### config.mk
export PLATFORM = ihp-sg13g2
export DESIGN_NAME = exp_series_datapath
export DESIGN_NICKNAME = d
export VERILOG_FILES = /design/src/rtl/exp_series_datapath_pkg.sv /design/src/rtl/exp_series_datapath_term_mul_coef.sv /design/src/rtl/exp_series_datapath.sv
export SDC_FILE = /design/constraint.sdc
export NUM_CORES = 1
export LEC_CHECK = 0
export BUFFER_PORTS_ARGS = -buffer_cell sg13g2_buf_4
export CAP_MARGIN = 20
export CORE_MARGIN = 24
export CORE_UTILIZATION = 69
export CTS_CLUSTER_SIZE = 5
export DETAILED_ROUTE_END_ITERATION = 6
export HOLD_SLACK_MARGIN = 0.1
export PLACE_DENSITY = 0.85
export SLEW_MARGIN = 20
export SYNTH_ARGS = -nofsm -noshare
export SYNTH_HDL_FRONTEND = slang
export SYNTH_SLANG_ARGS = --single-unit
export TNS_END_PERCENT = 1
### constraint.sdc
create_clock -name clk -period 9.5 [get_ports clk]
set_input_delay 0.95 -clock clk [delete_from_list [all_inputs] [get_ports clk]]
set_output_delay 0.95 -clock clk [all_outputs]
set_load 0.01 [all_outputs]
### src/rtl/exp_series_datapath_pkg.sv
// Shared constants for the e^x Taylor-series datapath: fixed-point widths,
// the 1/n coefficient table and the sequencing controller's state codes.
package exp_series_datapath_pkg;

  localparam int FRAC    = 16;        // fractional bits of x, term, coef, acc
  localparam int X_W     = 16;        // x operand, Q0.16
  localparam int TERM_W  = 17;        // series term, Q1.16 (value <= 1.0)
  localparam int COEF_W  = 17;        // 1/n coefficient, Q1.16 (1/1 needs bit 16)
  localparam int ACC_W   = 18;        // accumulator / result, Q2.16
  localparam int CNT_W   = 4;         // term counter
  localparam int IDX_W   = 5;         // coefficient index 1..16
  localparam int ONE_Q   = 65536;     // 1.0 in Q.16
  localparam int N_TERMS = 5;         // default number of series terms

  // Sequencing controller state encodings.
  localparam logic [2:0] ST_IDLE   = 3'd0;
  localparam logic [2:0] ST_INIT   = 3'd1;
  localparam logic [2:0] ST_ADD    = 3'd2;
  localparam logic [2:0] ST_WB_ACT = 3'd3;
  localparam logic [2:0] ST_CHECK  = 3'd4;
  localparam logic [2:0] ST_DONE   = 3'd5;

  // floor(65536 / n) for n = 1..16; a constant table rather than a divider.
  function automatic logic [COEF_W-1:0] coef_lut(input logic [IDX_W-1:0] n);
    case (n)
      5'd1:    coef_lut = 17'd65536;
      5'd2:    coef_lut = 17'd32768;
      5'd3:    coef_lut = 17'd21845;
      5'd4:    coef_lut = 17'd16384;
      5'd5:    coef_lut = 17'd13107;
      5'd6:    coef_lut = 17'd10922;
      5'd7:    coef_lut = 17'd9362;
      5'd8:    coef_lut = 17'd8192;
      5'd9:    coef_lut = 17'd7281;
      5'd10:   coef_lut = 17'd6553;
      5'd11:   coef_lut = 17'd5957;
      5'd12:   coef_lut = 17'd5461;
      5'd13:   coef_lut = 17'd5041;
      5'd14:   coef_lut = 17'd4681;
      5'd15:   coef_lut = 17'd4369;
      5'd16:   coef_lut = 17'd4096;
      default: coef_lut = '0;
    endcase
  endfunction

endpackage

### src/rtl/exp_series_datapath_term_mul_coef.sv
// Combinational next-term path: nt = ((term * x) >> FRAC) * COEF[idx] >> FRAC.
// Both shifts floor and both results are truncated to the term width.
module exp_series_datapath_term_mul_coef
  import exp_series_datapath_pkg::*;
#(
  parameter int XW = X_W,
  parameter int FB = FRAC
) (
  input  logic [TERM_W-1:0] term_i,
  input  logic [XW-1:0]     x_i,
  input  logic [IDX_W-1:0]  idx_i,
  output logic [TERM_W-1:0] nt_o
);

  localparam int P1_W = TERM_W + XW;      // term * x, 33 bits
  localparam int P2_W = TERM_W + COEF_W;  // p1 * coef, 34 bits

  logic [P1_W-1:0]   prod1;
  logic [TERM_W-1:0] p1;
  logic [COEF_W-1:0] coef;
  logic [P2_W-1:0]   prod2;

  assign prod1 = P1_W'(term_i) * P1_W'(x_i);
  assign p1    = TERM_W'(prod1 >> FB);
  assign coef  = coef_lut(idx_i);
  assign prod2 = P2_W'(p1) * P2_W'(coef);
  assign nt_o  = TERM_W'(prod2 >> FB);

endmodule

### src/rtl/exp_series_datapath.sv
// e^x Taylor-series datapath: holds x, the current term, the accumulator and
// the term counter, and captures the finished sum when the controller says done.
module exp_series_datapath
  import exp_series_datapath_pkg::*;
#(
  parameter int X_W     = exp_series_datapath_pkg::X_W,
  parameter int FRAC    = exp_series_datapath_pkg::FRAC,
  parameter int N_TERMS = exp_series_datapath_pkg::N_TERMS,
  parameter int ACC_W   = exp_series_datapath_pkg::ACC_W
) (
  input  logic             clk,
  input  logic             rst,
  input  logic [X_W-1:0]   x_in,
  input  logic             load_a,
  input  logic             load_sel,
  input  logic             done,
  output logic             is_finished,
  output logic [ACC_W-1:0] result,
  output logic             result_valid
);

  logic [X_W-1:0]    x_q,      x_d;
  logic [TERM_W-1:0] term_q,   term_d;
  logic [ACC_W-1:0]  acc_q,    acc_d;
  logic [CNT_W-1:0]  cnt_q,    cnt_d;
  logic [ACC_W-1:0]  result_q, result_d;
  logic              valid_q,  valid_d;

  logic [TERM_W-1:0] nt;
  logic [IDX_W-1:0]  coef_idx;
  logic              do_init;
  logic              do_wb;

  // Writeback n uses coefficient 1/(cnt+1).
  assign coef_idx = IDX_W'(cnt_q) + IDX_W'(1);

  exp_series_datapath_term_mul_coef #(
    .XW (X_W),
    .FB (FRAC)
  ) u_term_mul_coef (
    .term_i (term_q),
    .x_i    (x_q),
    .idx_i  (coef_idx),
    .nt_o   (nt)
  );

  // Counter saturates at the last term; a late writeback is ignored.
  assign is_finished = (cnt_q == CNT_W'(N_TERMS - 1));
  assign do_init     = load_a && load_sel;
  assign do_wb       = load_a && !load_sel && !is_finished;

  // Next-state selection for the operand/term/accumulator and result capture.
  always_comb begin
    // NOTE: every target gets a hold default first so no path infers a latch.
    x_d      = x_q;
    term_d   = term_q;
    acc_d    = acc_q;
    cnt_d    = cnt_q;
    result_d = result_q;
    valid_d  = valid_q;

    if (do_init) begin
      x_d    = x_in;
      term_d = TERM_W'(ONE_Q);
      acc_d  = ACC_W'(ONE_Q);
      cnt_d  = '0;
    end else if (do_wb) begin
      term_d = nt;
      acc_d  = acc_q + ACC_W'(nt);
      cnt_d  = cnt_q + CNT_W'(1);
    end

    // done captures the pre-update accumulator; a coincident init still
    // clears the valid flag because the new evaluation supersedes it.
    if (done) begin
      result_d = acc_q;
      valid_d  = 1'b1;
    end
    if (do_init) begin
      valid_d = 1'b0;
    end
  end

  // State registers with synchronous reset shared with the controller.
  always_ff @(posedge clk) begin
    // NOTE: sequential state uses non-blocking assignments so all registers
    // sample the same pre-edge values.
    if (rst) begin
      x_q      <= '0;
      term_q   <= '0;
      acc_q    <= '0;
      cnt_q    <= '0;
      result_q <= '0;
      valid_q  <= 1'b0;
    end else begin
      x_q      <= x_d;
      term_q   <= term_d;
      acc_q    <= acc_d;
      cnt_q    <= cnt_d;
      result_q <= result_d;
      valid_q  <= valid_d;
    end
  end

  assign result       = result_q;
  assign result_valid = valid_q;

endmodule

# Word level (Yosys, flattened, before mapping)
# Memory sizes are Yosys's and may differ from the RTL's.
# Cells that the tools add are included.
[totals]
regBits = 74
romBits = 544
input_bits = 21
n_memories = 1
[classes]
n_addsub = 3
mul = 2
eq_ne = 1
muxes = 4
reduce_logical = 7
[mem_list]
columns = ["name", "words", "width", "rd", "rd_ports_with_merged_regs", "write_ports", "line", "text"]
rows = [
  ["(no name shown)", 32, 17, 1, 0, 0, "exp_series_datapath_pkg.sv:25", "case (n)"],
]
[ops]
columns = ["cell", "n"]
rows = [
  ["$mux W17", 4],
  ["$mul A17 B16 Y33", 1],
  ["$mul A17 B17 Y33", 1],
  ["$add A18 B17 Y18", 1],
  ["$add A4 B1 Y5 const B", 1],
  ["$add A4 B1 Y4 const B", 1],
  ["$eq A4 B3 Y1 const B", 1],
  ["$logic_and A1 B1 Y1", 3],
  ["$logic_not A1 Y1", 2],
  ["$reduce_bool A2 Y1", 1],
  ["$reduce_or A2 Y1", 1],
]

# Longest topological paths before layout
# Gate-level depths: netlist of the first run.
# An unclocked memory read counts as a cell.
[logic_depth]
depth_word = 6
mapped_depth = 73
ltp_nobuf = 53

# Modules after synthesis
# Synthesis of the first run repeated with hierarchy kept, for this count alone.
[unflattened]
hier_cells = 5348
hier_area_um2 = 56585.5
[by_module_without_submodules]
columns = ["mod", "instances", "cells_each", "area_per_inst_um2", "seq_area_each_um2"]
rows = [
  ["exp_series_datapath_term_mul_coef", 1, 4871, 49237.3, 0.0],
  ["exp_series_datapath", 1, 477, 7348.2, 3625.2],
]

# Least setup slack after synthesis of the first run
# No wires, ideal clock.
[synth_path]
path_type = "reg2reg"
start = "reg x_q[4]"
end = "reg acc_q[16]"
t_arrival_ns = 7.598
t_required_ns = 9.362
setup_slack_ns = 1.763
path_stages_with_launch = 69
path_buffers = 18
period_less_slack_ns = 7.737
cell_sequence = "dfrbpq_1 -> buf_8 -> buf_8 -> buf_8 -> buf_4 -> nand4_1 -> a21oi_2 -> xor2_1 -> xnor2_1 -> nor4_1 -> or4_1 -> buf_1 -> a221oi_1 -> or3_2 -> buf_8 -> mux2_1 -> xnor2_1 -> xor2_1 -> [33 not listed] -> a21o_2 -> nand3_1 -> buf_4 -> o21ai_1 -> a21oi_2 -> o21ai_1 -> a221oi_1 -> a221oi_1 -> nor3_2 -> a221oi_1 -> nand3b_1 -> buf_4 -> a21oi_2 -> o21ai_1 -> nand3_1 -> a221oi_1 -> a22oi_1 -> a221oi_1"
[synth_via]
elab_chain_len = 5
[synth_lines]
columns = ["element", "line", "text"]
rows = [
  ["start: declaration", "exp_series_datapath.sv:22", "logic [X_W-1:0] x_q, x_d;"],
  ["start signal: assignment", "exp_series_datapath.sv:89", "x_q <= '0;"],
  ["start signal: assignment", "exp_series_datapath.sv:96", "x_q <= x_d;"],
  ["$mul A17 B16 Y33", "exp_series_datapath_term_mul_coef.sv:23", "assign prod1 = P1_W'(term_i) * P1_W'(x_i);"],
  ["$mul A17 B17 Y33", "exp_series_datapath_term_mul_coef.sv:26", "assign prod2 = P2_W'(p1) * P2_W'(coef);"],
  ["$add A18 B17 Y18", "exp_series_datapath.sv:69", "acc_d = acc_q + ACC_W'(nt);"],
  ["$mux W17", "exp_series_datapath.sv:67", "end else if (do_wb) begin"],
  ["$mux W17", "exp_series_datapath.sv:62", "if (do_init) begin"],
  ["end signal: assignment", "exp_series_datapath.sv:91", "acc_q <= '0;"],
  ["end signal: assignment", "exp_series_datapath.sv:98", "acc_q <= acc_d;"],
  ["end: declaration", "exp_series_datapath.sv:24", "logic [ACC_W-1:0] acc_q, acc_d;"],
]
# Every way passes these cells. The select of a mux whose other input is x is not followed.
# A chain may end at the register's enable or synchronous reset.

# Worst setup path after layout of the first run
[layout_path]
start = "reg x_q[7]"
end = "reg acc_q[16]"
# Same word-level chain as after synthesis.

==> impl_metrics.json, run 1 <==
{
  "ys.flop_type": "dfrbpq_1",
  "synth.avg_cell_area_um2": 10.6,
  "postPlaceCellArea_mm2": 0.0509,
  "grt_pass1_vias": 29800,
  "nets": 5139,
  "wl_metal2_mm": 55.0,
  "finalWorstSetupSlack_ns": 0.512,
  "p_leak_nw": 1690,
  "rows": 73,
  "initial_core_util_pct": 69.9,
  "gp_congestion": 0.547,
  "max_cap_violations": 0,
  "viasPerCell": 6.66,
  "wl_metal4_mm": 13.4,
  "synth_top_cells_by_count": "nand2_1, xnor2_1, nor2_1, o21ai_1, a21oi_1",
  "crit_required_ns": 9.57,
  "cts_root_buf": "buf_16",
  "slew_headroom_pct": 78.9,
  "yosysMostFrequentCell": "nand2_1",
  "cp_slowest_cell": "xor2_1",
  "crit_path_end_kind": "flop",
  "cts.sinks": 74,
  "multi_input_area_mm2": 0.0432,
  "cp.arrival_ns": 9.06,
  "cts_inserted_buffers": 17,
  "cts_buffer_depth": 2,
  "stdcell_area_mm2": 0.0536,
  "taps": 0,
  "min_period_ns": 8.99,
  "synth_seq_cells": 74,
  "cpPeakStageDelay_ns": 0.24,
  "fin_crit_sh_pct": 94.6,
  "antenna_found_initial": 0,
  "metal3_wirelength_mm": 49.9,
  "seq_area_frac_synth_pct": 6.74,
  "drv_fanout": 1,
  "worst_pin_slew_ns": 0.528,
  "drt-total-wl_mm": 119,
  "synth_area_leaders": "xnor2_1, nand2_1, o21ai_1",
  "clk_pin_slew_worst_paths_ns": 0.03,
  "clk_latency_ns": 0.23,
  "drive_gt1_share_pct": 4.53,
  "vias": 34100,
  "crit_path_start_kind": "flop",
  "syn_area_mm2": 0.0538,
  "hold_class": "flop to flop",
  "grt_pass1_wl_mm": 184,
  "rsz0062_at_grt": "true",
  "num_io_pins": 41,
  "grt_overflow": 0,
  "cts_tree": "built",
  "crit_type": "flop to flop",
  "n_fill_cell": 4124,
  "wire_per_inst_um": 23.2,
  "outcome": "complete, but fails checks",
  "crit_fanout": 8,
  "firstDrtPassIters": 6,
  "num_antenna_cells": 0,
  "die_w_um": 327,
  "worst_clock_skew_ns": 0.0184,
  "die-area_mm2": 0.107,
  "final-seq-area_mm2": 0.00363,
  "drc": 0,
  "core_mm2": 0.0770,
  "drt_iter0_markers": 2829,
  "violations": "fanout limit",
  "pwr_density_cell_mw_per_mm2": 17.6,
  "post-place-ws_ns": 0.114,
  "syn2layout_area_growth_pct": -0.499,
  "dp_cells": 4903,
  "synth_cell_type_count": 43,
  "final_hold_viol_count": 0,
  "synth_top_area_cell": "xnor2_1",
  "syn_inst": 5087,
  "finalSetupViolCount": 0,
  "die_y_um": 327,
  "h-tree-depth": 4,
  "finalMaxSlewViolations": 0,
  "dpl.hpwl_mm": 97.3,
  "cts_hold_buf": 0,
  "synth_top_area_share_pct": 16.3,
  "ir_worst_vdd_mv": 2.07,
  "port_buffers": 40,
  "grt_max_degree": 17,
  "clock.fmax_ghz": 0.111,
  "final-instance-count-excl-fill": 5122,
  "postRouteAntennaNets": 0,
  "grtUsageTotal_pct": 13.8,
  "crit_path_frequent_cell": "a221oi_1",
  "ys_warn_count": 1
}
==> registers in the layout, summed over array words and instances (netlist names) <==
name,flops
result_valid,1
acc_q,18
x_q,16
cnt_q,4
result,18
term_q,17
==> power breakdown <==
group	switching, mW	internal (mW)	total [mW]
combinational	0.0850	0.0440	0.130
sequential	0.00625	0.429	0.435
clock	0.117	0.260	0.377
total	0.208	0.732	0.942
==> repair_timing <==
item / 4_1_cts / 5_1_grt
setup buffers: 0 / 196
gates resized for setup: 0 / 55
endpoints found under the setup margin: 0 / 10
==> layer usage <==
metal	track usage [%]	vias to the layer above	share of wire (%)
Metal1	-	16800	-
Metal2	34.0	15200	46
Metal3	21.2	2086	42
Metal4	1.35	65	11
Metal5	0.0925	-	0.49
==> worst paths after layout <==
kind	start	end	slack, ns	cells past startpoint
worst max-delay path	x_q[7]$_SDFFE_PP0P_	acc_q[16]$_SDFFE_PP0P_	0.51	58
worst min-delay path	result[6]$_SDFFE_PP0P_	result[6]$_SDFFE_PP0P_	0.31	2
worst max register to register	x_q[7]$_SDFFE_PP0P_	acc_q[16]$_SDFFE_PP0P_	0.51	58
worst min register to register	result[6]$_SDFFE_PP0P_	result[6]$_SDFFE_PP0P_	0.31	2
==> per-stage QoR <==
stage	hold WS [ns]	power (mW)	setup TNS, ns	utilization [%]
after floorplan	0.273	0.539	0	-
final	0.309	0.942	0	69.6
after CTS	0.311	0.931	0	67.2
after detailed placement	0.304	0.556	0	66.2
after global routing	0.329	0.969	-0.591	69.6
after global placement	0.297	0.553	0	66.2
==> logic make-up after synthesis <==
logic type	after synthesis	share of synthesized area, %
AND/OR/NAND/NOR	2185	34.2
AO/OA/AOI/OAI	1191	22.2
XOR/XNOR	831	22.4
buffers and inverters	771	13.3
flip-flops	74	6.74
multiplexers	34	1.15
other	1	0.0135
==> cells in the final DEF, fill, tap and decap left out, types with 5 or more instances in the layout <==
cell type,instances
nand2_1,755
xnor2_1,604
nor2_1,492
o21ai_1,476
buf_1,388
a21oi_1,376
xor2_1,227
inv_1,198
and2_1,146
a22oi_1,123
nand2b_1,122
nand3_1,117
a21o_1,116
or2_1,111
nor3_1,95
nand4_1,94
tiehi,74
buf_2,73
dfrbpq_1,72
a221oi_1,70
nor2b_1,67
buf_4,45
and3_1,40
mux2_1,32
a21oi_2,27
or3_1,25
nor4_1,22
nand3b_1,19
and4_1,19
buf_16,17
nand2_2,14
nor3_2,13
or4_1,10
buf_8,10
nor2_2,6
nor4_2,5
==> critical path: cells and delay by family (launching register included) <==
family / cells / cell delay, ns
AND/OR/NAND/NOR: 17 / 2.29
flip-flops: 1 / 0.23
XOR/XNOR: 11 / 1.83
buffers and inverters: 8 / 1.13
AO/OA/AOI/OAI: 20 / 2.93
multiplexers: 2 / 0.39
==> final cells by class <==
type	count	share of cell area, %
Multi-Input combinational cell	4241	80.6
Tie cell	74	1.00
Clock buffer	17	1.44
Clock inverter	6	0.0610
Inverter	194	1.98
Timing Repair Buffer	516	8.15
Sequential cell	74	6.78
Power figures use the tool's default switching activity.
==> inputs of run 2 (changes only) <==
Settings changed: CORE_UTILIZATION 69 to 40, PLACE_DENSITY 0.85 to default.
==> run 2 against run 1 <==
Net effect:
- the run still ends with fanout limit unresolved
- sequential power about the same
- register-to-register slack improved by 0.13 ns
- sequential cell count unchanged
- fmax increased by 1.5%
- design area increased by 0.83%
- worst hold slack got worse by 0.0029 ns
- largest power group unchanged
==> impl_metrics.json, run 2 (synthesis results as in run 1) <==
{
  "outcome": "complete, but fails checks",
  "crit_required_ns": 9.59,
  "final-instance-count-excl-fill": 5173,
  "vias": 32800,
  "p_switching_mw": 0.211,
  "initial_core_util_pct": 40.4,
  "die-area_mm2": 0.172,
  "die_y_um": 415,
  "cts_root_buf": "buf_16",
  "min_period_ns": 8.86,
  "stdcell_area_mm2": 0.0540,
  "grtUsagemetal2_pct": 21.2,
  "clk_latency_ns": 0.23,
  "crit_type": "flop to flop",
  "p_int_mw": 0.733,
  "max_cap_violations": 0,
  "p_sw_share_pct": 22.2,
  "cpPeakStageDelay_ns": 0.27,
  "worst_pin_slew_ns": 0.575,
  "mostFrequentLayoutCell": "nand2_1",
  "nets": 5190,
  "dp_cells": 4924,
  "hold_class": "flop to flop",
  "drive_gt1_share_pct": 4.83,
  "fin_crit_sh_pct": 93.2,
  "cts_buffer_depth": 2,
  "drt-total-wl_mm": 122,
  "pwr_density_cell_mw_per_mm2": 17.6,
  "grt_pass1_vias": 29500,
  "slew_headroom_pct": 77.1,
  "postRouteAntennaNets": 0,
  "grt_max_degree": 17,
  "layout_common_cells": "nand2_1, xnor2_1, nor2_1, o21ai_1, buf_1",
  "finalMaxSlewViolations": 0,
  "p_leak_nw": 5090,
  "clk_pin_slew_worst_paths_ns": 0.03,
  "taps": 0,
  "use_metal3_pct": 13.7,
  "firstDrtPassIters": 6,
  "final_hold_viol_count": 0,
  "cts_tree": "built",
  "crit_path_end_kind": "flop",
  "p_seq_share_pct": 45.8,
  "crit_path_frequent_cell": "o21ai_1",
  "violations": "fanout limit",
  "wire_per_inst_um": 23.6,
  "grt_pass1_wl_mm": 186,
  "cp.arrival_ns": 8.94,
  "num_io_pins": 41,
  "antenna_found_initial": 0,
  "p_clk_share_pct": 40.4,
  "ir_worst_vdd_mv": 1.58,
  "grtUsageTotal_pct": 8.71,
  "cts_hold_buf": 0,
  "rows": 96,
  "num_antenna_cells": 0,
  "drt_iter0_markers": 2015,
  "finalSetupViolCount": 0,
  "drc": 0,
  "crit_path_start_kind": "flop",
  "h-tree-depth": 4,
  "clock.fmax_ghz": 0.113,
  "die_w_um": 415,
  "core_mm2": 0.133,
  "cp_slowest_cell": "dfrbpq_1",
  "port_buffers": 40,
  "cts.sinks": 74,
  "p_comb_share_pct": 13.8,
  "gp_congestion": 0.529,
  "worst_clock_skew_ns": 0.0117,
  "use_metal4_pct": 0.540,
  "postPlaceCellArea_mm2": 0.0511,
  "drv_fanout": 1,
  "crit_fanout": 8,
  "grt_overflow": 0,
  "dpl.hpwl_mm": 101,
  "syn2layout_area_growth_pct": 0.327,
  "viasPerCell": 6.34,
  "busiest_layer": "Metal2",
  "cts_inserted_buffers": 17
}
## run 2: metrics by stage
stage / setup WS [ns] / TNS [ns] / hold slack [ns] / total power, mW / util [%]
after CTS: 0.0328 / 0 / 0.312 / 0.941 / 39.0
after detailed placement: 0.0443 / 0 / 0.300 / 0.559 / 38.4
final: 0.643 / 0 / 0.306 / 0.949 / 40.6
after global placement: 0.320 / 0 / 0.298 / 0.557 / 38.4
after floorplan: 1.76 / 0 / 0.273 / 0.539 / -
after global routing: -0.112 / -0.151 / 0.324 / 0.974 / 40.6
## run 2: worst paths after layout
kind	to	depth (start not counted)	start	slack, ns
min	result[0]$_SDFFE_PP0P_	2	result[0]$_SDFFE_PP0P_	0.31
max	acc_q[16]$_SDFFE_PP0P_	61	term_q[3]$_SDFFE_PP0P_	0.64
min reg2reg	result[0]$_SDFFE_PP0P_	2	result[0]$_SDFFE_PP0P_	0.31
max reg2reg	acc_q[16]$_SDFFE_PP0P_	61	term_q[3]$_SDFFE_PP0P_	0.64
## run 2: timing repair
| action | in CTS | in global routing |
|---|---|---|
| pin swaps | 1 | 148 |
| gates resized for setup | 0 | 61 |
| setup buffers | 1 | 225 |
| endpoints found under the setup margin | 1 | 10 |
## run 2: routing by layer
layer	wire [µm]	part of all wire, %
Metal4	8360	6.9
Metal2	61400	50
Metal5	240	0.20
Metal3	52000	43
## run 2: worst max-delay path, delay by kind of cell, from the launching register on
kind / cells / cell delay (ns)
xor+xnor: 5 / 0.68
simple gates: 21 / 2.78
flops: 1 / 0.27
compound gates: 26 / 3.84
buf+inv: 9 / 1.15
## run 2: area by class of cell
class / instances / area, µm²
clock buffers: 17 / 771
clock inverters: 6 / 32.7
fillers: 8913 / 79100
inverters: 194 / 1060
multi-input cells: 4241 / 43200
flip-flops and latches: 74 / 3630
tie cells: 74 / 537
repair buffers: 567 / 4820
## run 2: power by group through the flow
stage          Combinational [mW]  Clock (mW)  Sequential, mW
2_1_floorplan               0.106           0           0.433
3_3_place_gp                0.120           0           0.437
3_5_place_dp                0.121           0           0.438
4_1_cts                     0.122       0.385           0.434
5_1_grt                     0.143       0.397           0.435
6_report                    0.131       0.383           0.435
==> inputs of run 3 (changes only) <==
Settings changed: CTS_BUF_LIST from default to sg13g2_buf_4 sg13g2_buf_8.
==> run 3 against run 2 <==
Net effect:
- the flow still finishes with violations (fanout limit)
- cell count down 0.52%
- design area down 1.2%
- power down 16%
- critical path depth down 2
- worst hold slack better by 0.0015 ns
- clock power down 39%
- sequential power about the same
- utilization down 0.48 points
- critical path type unchanged
==> impl_metrics.json, run 3 (synthesis results as in run 1) <==
{
  "fin_util_pct": 40.1,
  "crit_path_frequent_cell": "xnor2_1",
  "fin_total_pwr_mw": 0.798,
  "h-tree-depth": 4,
  "timing.setup.tns_ns": 0,
  "die_y_um": 415,
  "crit_fanout": 8,
  "worst_pin_slew_ns": 0.578,
  "cts_buffer_depth": 2,
  "num_io_pins": 41,
  "grt_pass1_wl_mm": 185,
  "grtUsageTotal_pct": 8.69,
  "die-area_mm2": 0.172,
  "wire_per_inst_um": 23.6,
  "taps": 0,
  "pwr_density_cell_mw_per_mm2": 14.9,
  "firstDrtPassIters": 5,
  "grt_max_degree": 17,
  "worst_clock_skew_ns": 0.0112,
  "ir_worst_vdd_mv": 7.51,
  "finalWorstSetupSlack_ns": 0.635,
  "max_cap_violations": 0,
  "slew_headroom_pct": 76.9,
  "syn2layout_area_growth_pct": -0.856,
  "p_leak_nw": 5110,
  "finalSetupViolCount": 0,
  "postPlaceCellArea_mm2": 0.0511,
  "cts_hold_buf": 0,
  "drive_gt1_share_pct": 4.64,
  "rows": 96,
  "num_antenna_cells": 0,
  "nets": 5163,
  "cts_root_buf": "buf_8",
  "vias": 32600,
  "cp_slowest_cell": "dfrbpq_1",
  "drt-total-wl_mm": 121,
  "postRouteAntennaNets": 0,
  "outcome": "complete, but fails checks",
  "cts_inserted_buffers": 17,
  "drt_iter0_markers": 2103,
  "clk_latency_ns": 0.24,
  "post-place-ws_ns": 0.0443,
  "grt_pass1_vias": 29400,
  "cts_tree": "built",
  "crit_path_end_kind": "flop",
  "grt_overflow": 0,
  "stdcell_area_mm2": 0.0534,
  "min_period_ns": 8.86,
  "hold_class": "flop to flop",
  "clk_pin_slew_worst_paths_ns": 0.03,
  "drv_fanout": 1,
  "clock.fmax_ghz": 0.113,
  "violations": "fanout limit",
  "drc": 0,
  "dpl.hpwl_mm": 101,
  "die_w_um": 415,
  "antenna_found_initial": 0,
  "initial_core_util_pct": 40.4,
  "final_hold_viol_count": 0,
  "fin_crit_sh_pct": 93.3,
  "cp.arrival_ns": 8.97,
  "crit_required_ns": 9.60,
  "crit_type": "flop to flop",
  "crit_path_start_kind": "flop",
  "finalMaxSlewViolations": 0,
  "cpPeakStageDelay_ns": 0.22,
  "layout_common_cells": "nand2_1, xnor2_1, nor2_1, o21ai_1, buf_1",
  "core_mm2": 0.133,
  "mostFrequentLayoutCell": "nand2_1",
  "viasPerCell": 6.34,
  "gp_congestion": 0.529,
  "port_buffers": 40,
  "cts.sinks": 74
}
==> run 3: path summary, 6_finish.rpt <==
| path | from | endpoint | slack [ns] | cells past startpoint |
|---|---|---|---|---|
| worst max-delay path | term_q[4]$_SDFFE_PP0P_ | acc_q[16]$_SDFFE_PP0P_ | 0.64 | 59 |
| worst min-delay path | result[0]$_SDFFE_PP0P_ | result[0]$_SDFFE_PP0P_ | 0.31 | 2 |
| worst max register to register | term_q[4]$_SDFFE_PP0P_ | acc_q[16]$_SDFFE_PP0P_ | 0.64 | 59 |
| worst min register to register | result[0]$_SDFFE_PP0P_ | result[0]$_SDFFE_PP0P_ | 0.31 | 2 |
==> run 3: report_power, final <==
group,internal [mW],switching (mW),total (mW)
Combinational,0.0442,0.0852,0.130
Sequential,0.428,0.00575,0.434
Clock,0.132,0.0972,0.234
Total,0.604,0.188,0.798
==> run 3: cell type report <==
| type | count | area [µm²] |
|---|---|---|
| fill | 8950 | 79700 |
| multi-input combinational | 4241 | 43100 |
| timing repair buffer | 540 | 4580 |
| sequential | 74 | 3630 |
| inverter | 194 | 1060 |
| tie | 74 | 537 |
| clock buffer | 17 | 401 |
| clock inverter | 6 | 32.7 |
==> run 3: timing repair <==
action | 4_1_cts | 5_1_grt
setup buffers | 0 | 199
gates resized for setup | 0 | 49
setup endpoints to repair | 0 | 10
==> run 3: metrics by stage <==
stage | hold WS [ns] | cells
2_1_floorplan | 0.273 | 5160
3_3_place_gp | 0.298 | 4924
3_5_place_dp | 0.300 | 4924
4_1_cts | 0.314 | 4947
5_1_grt | 0.326 | 5146
6_report | 0.308 | 5146
==> run 3: per-layer routing <==
metal / share of wire [%] / GRT usage [%] / wire [µm]
Metal2: 50 / 21.2 / 61200
Metal4: 6.6 / 0.457 / 8000
Metal3: 43 / 13.7 / 51800
Metal5: 0.23 / 0.0711 / 283
==> run 3: critical path, delay by kind of cell, from the launching register on <==
kind / cells / cell delay, ns
compound gates: 15 / 2.13
xor+xnor: 20 / 3.06
buf+inv: 10 / 1.40
flops: 1 / 0.22
simple gates: 14 / 1.88
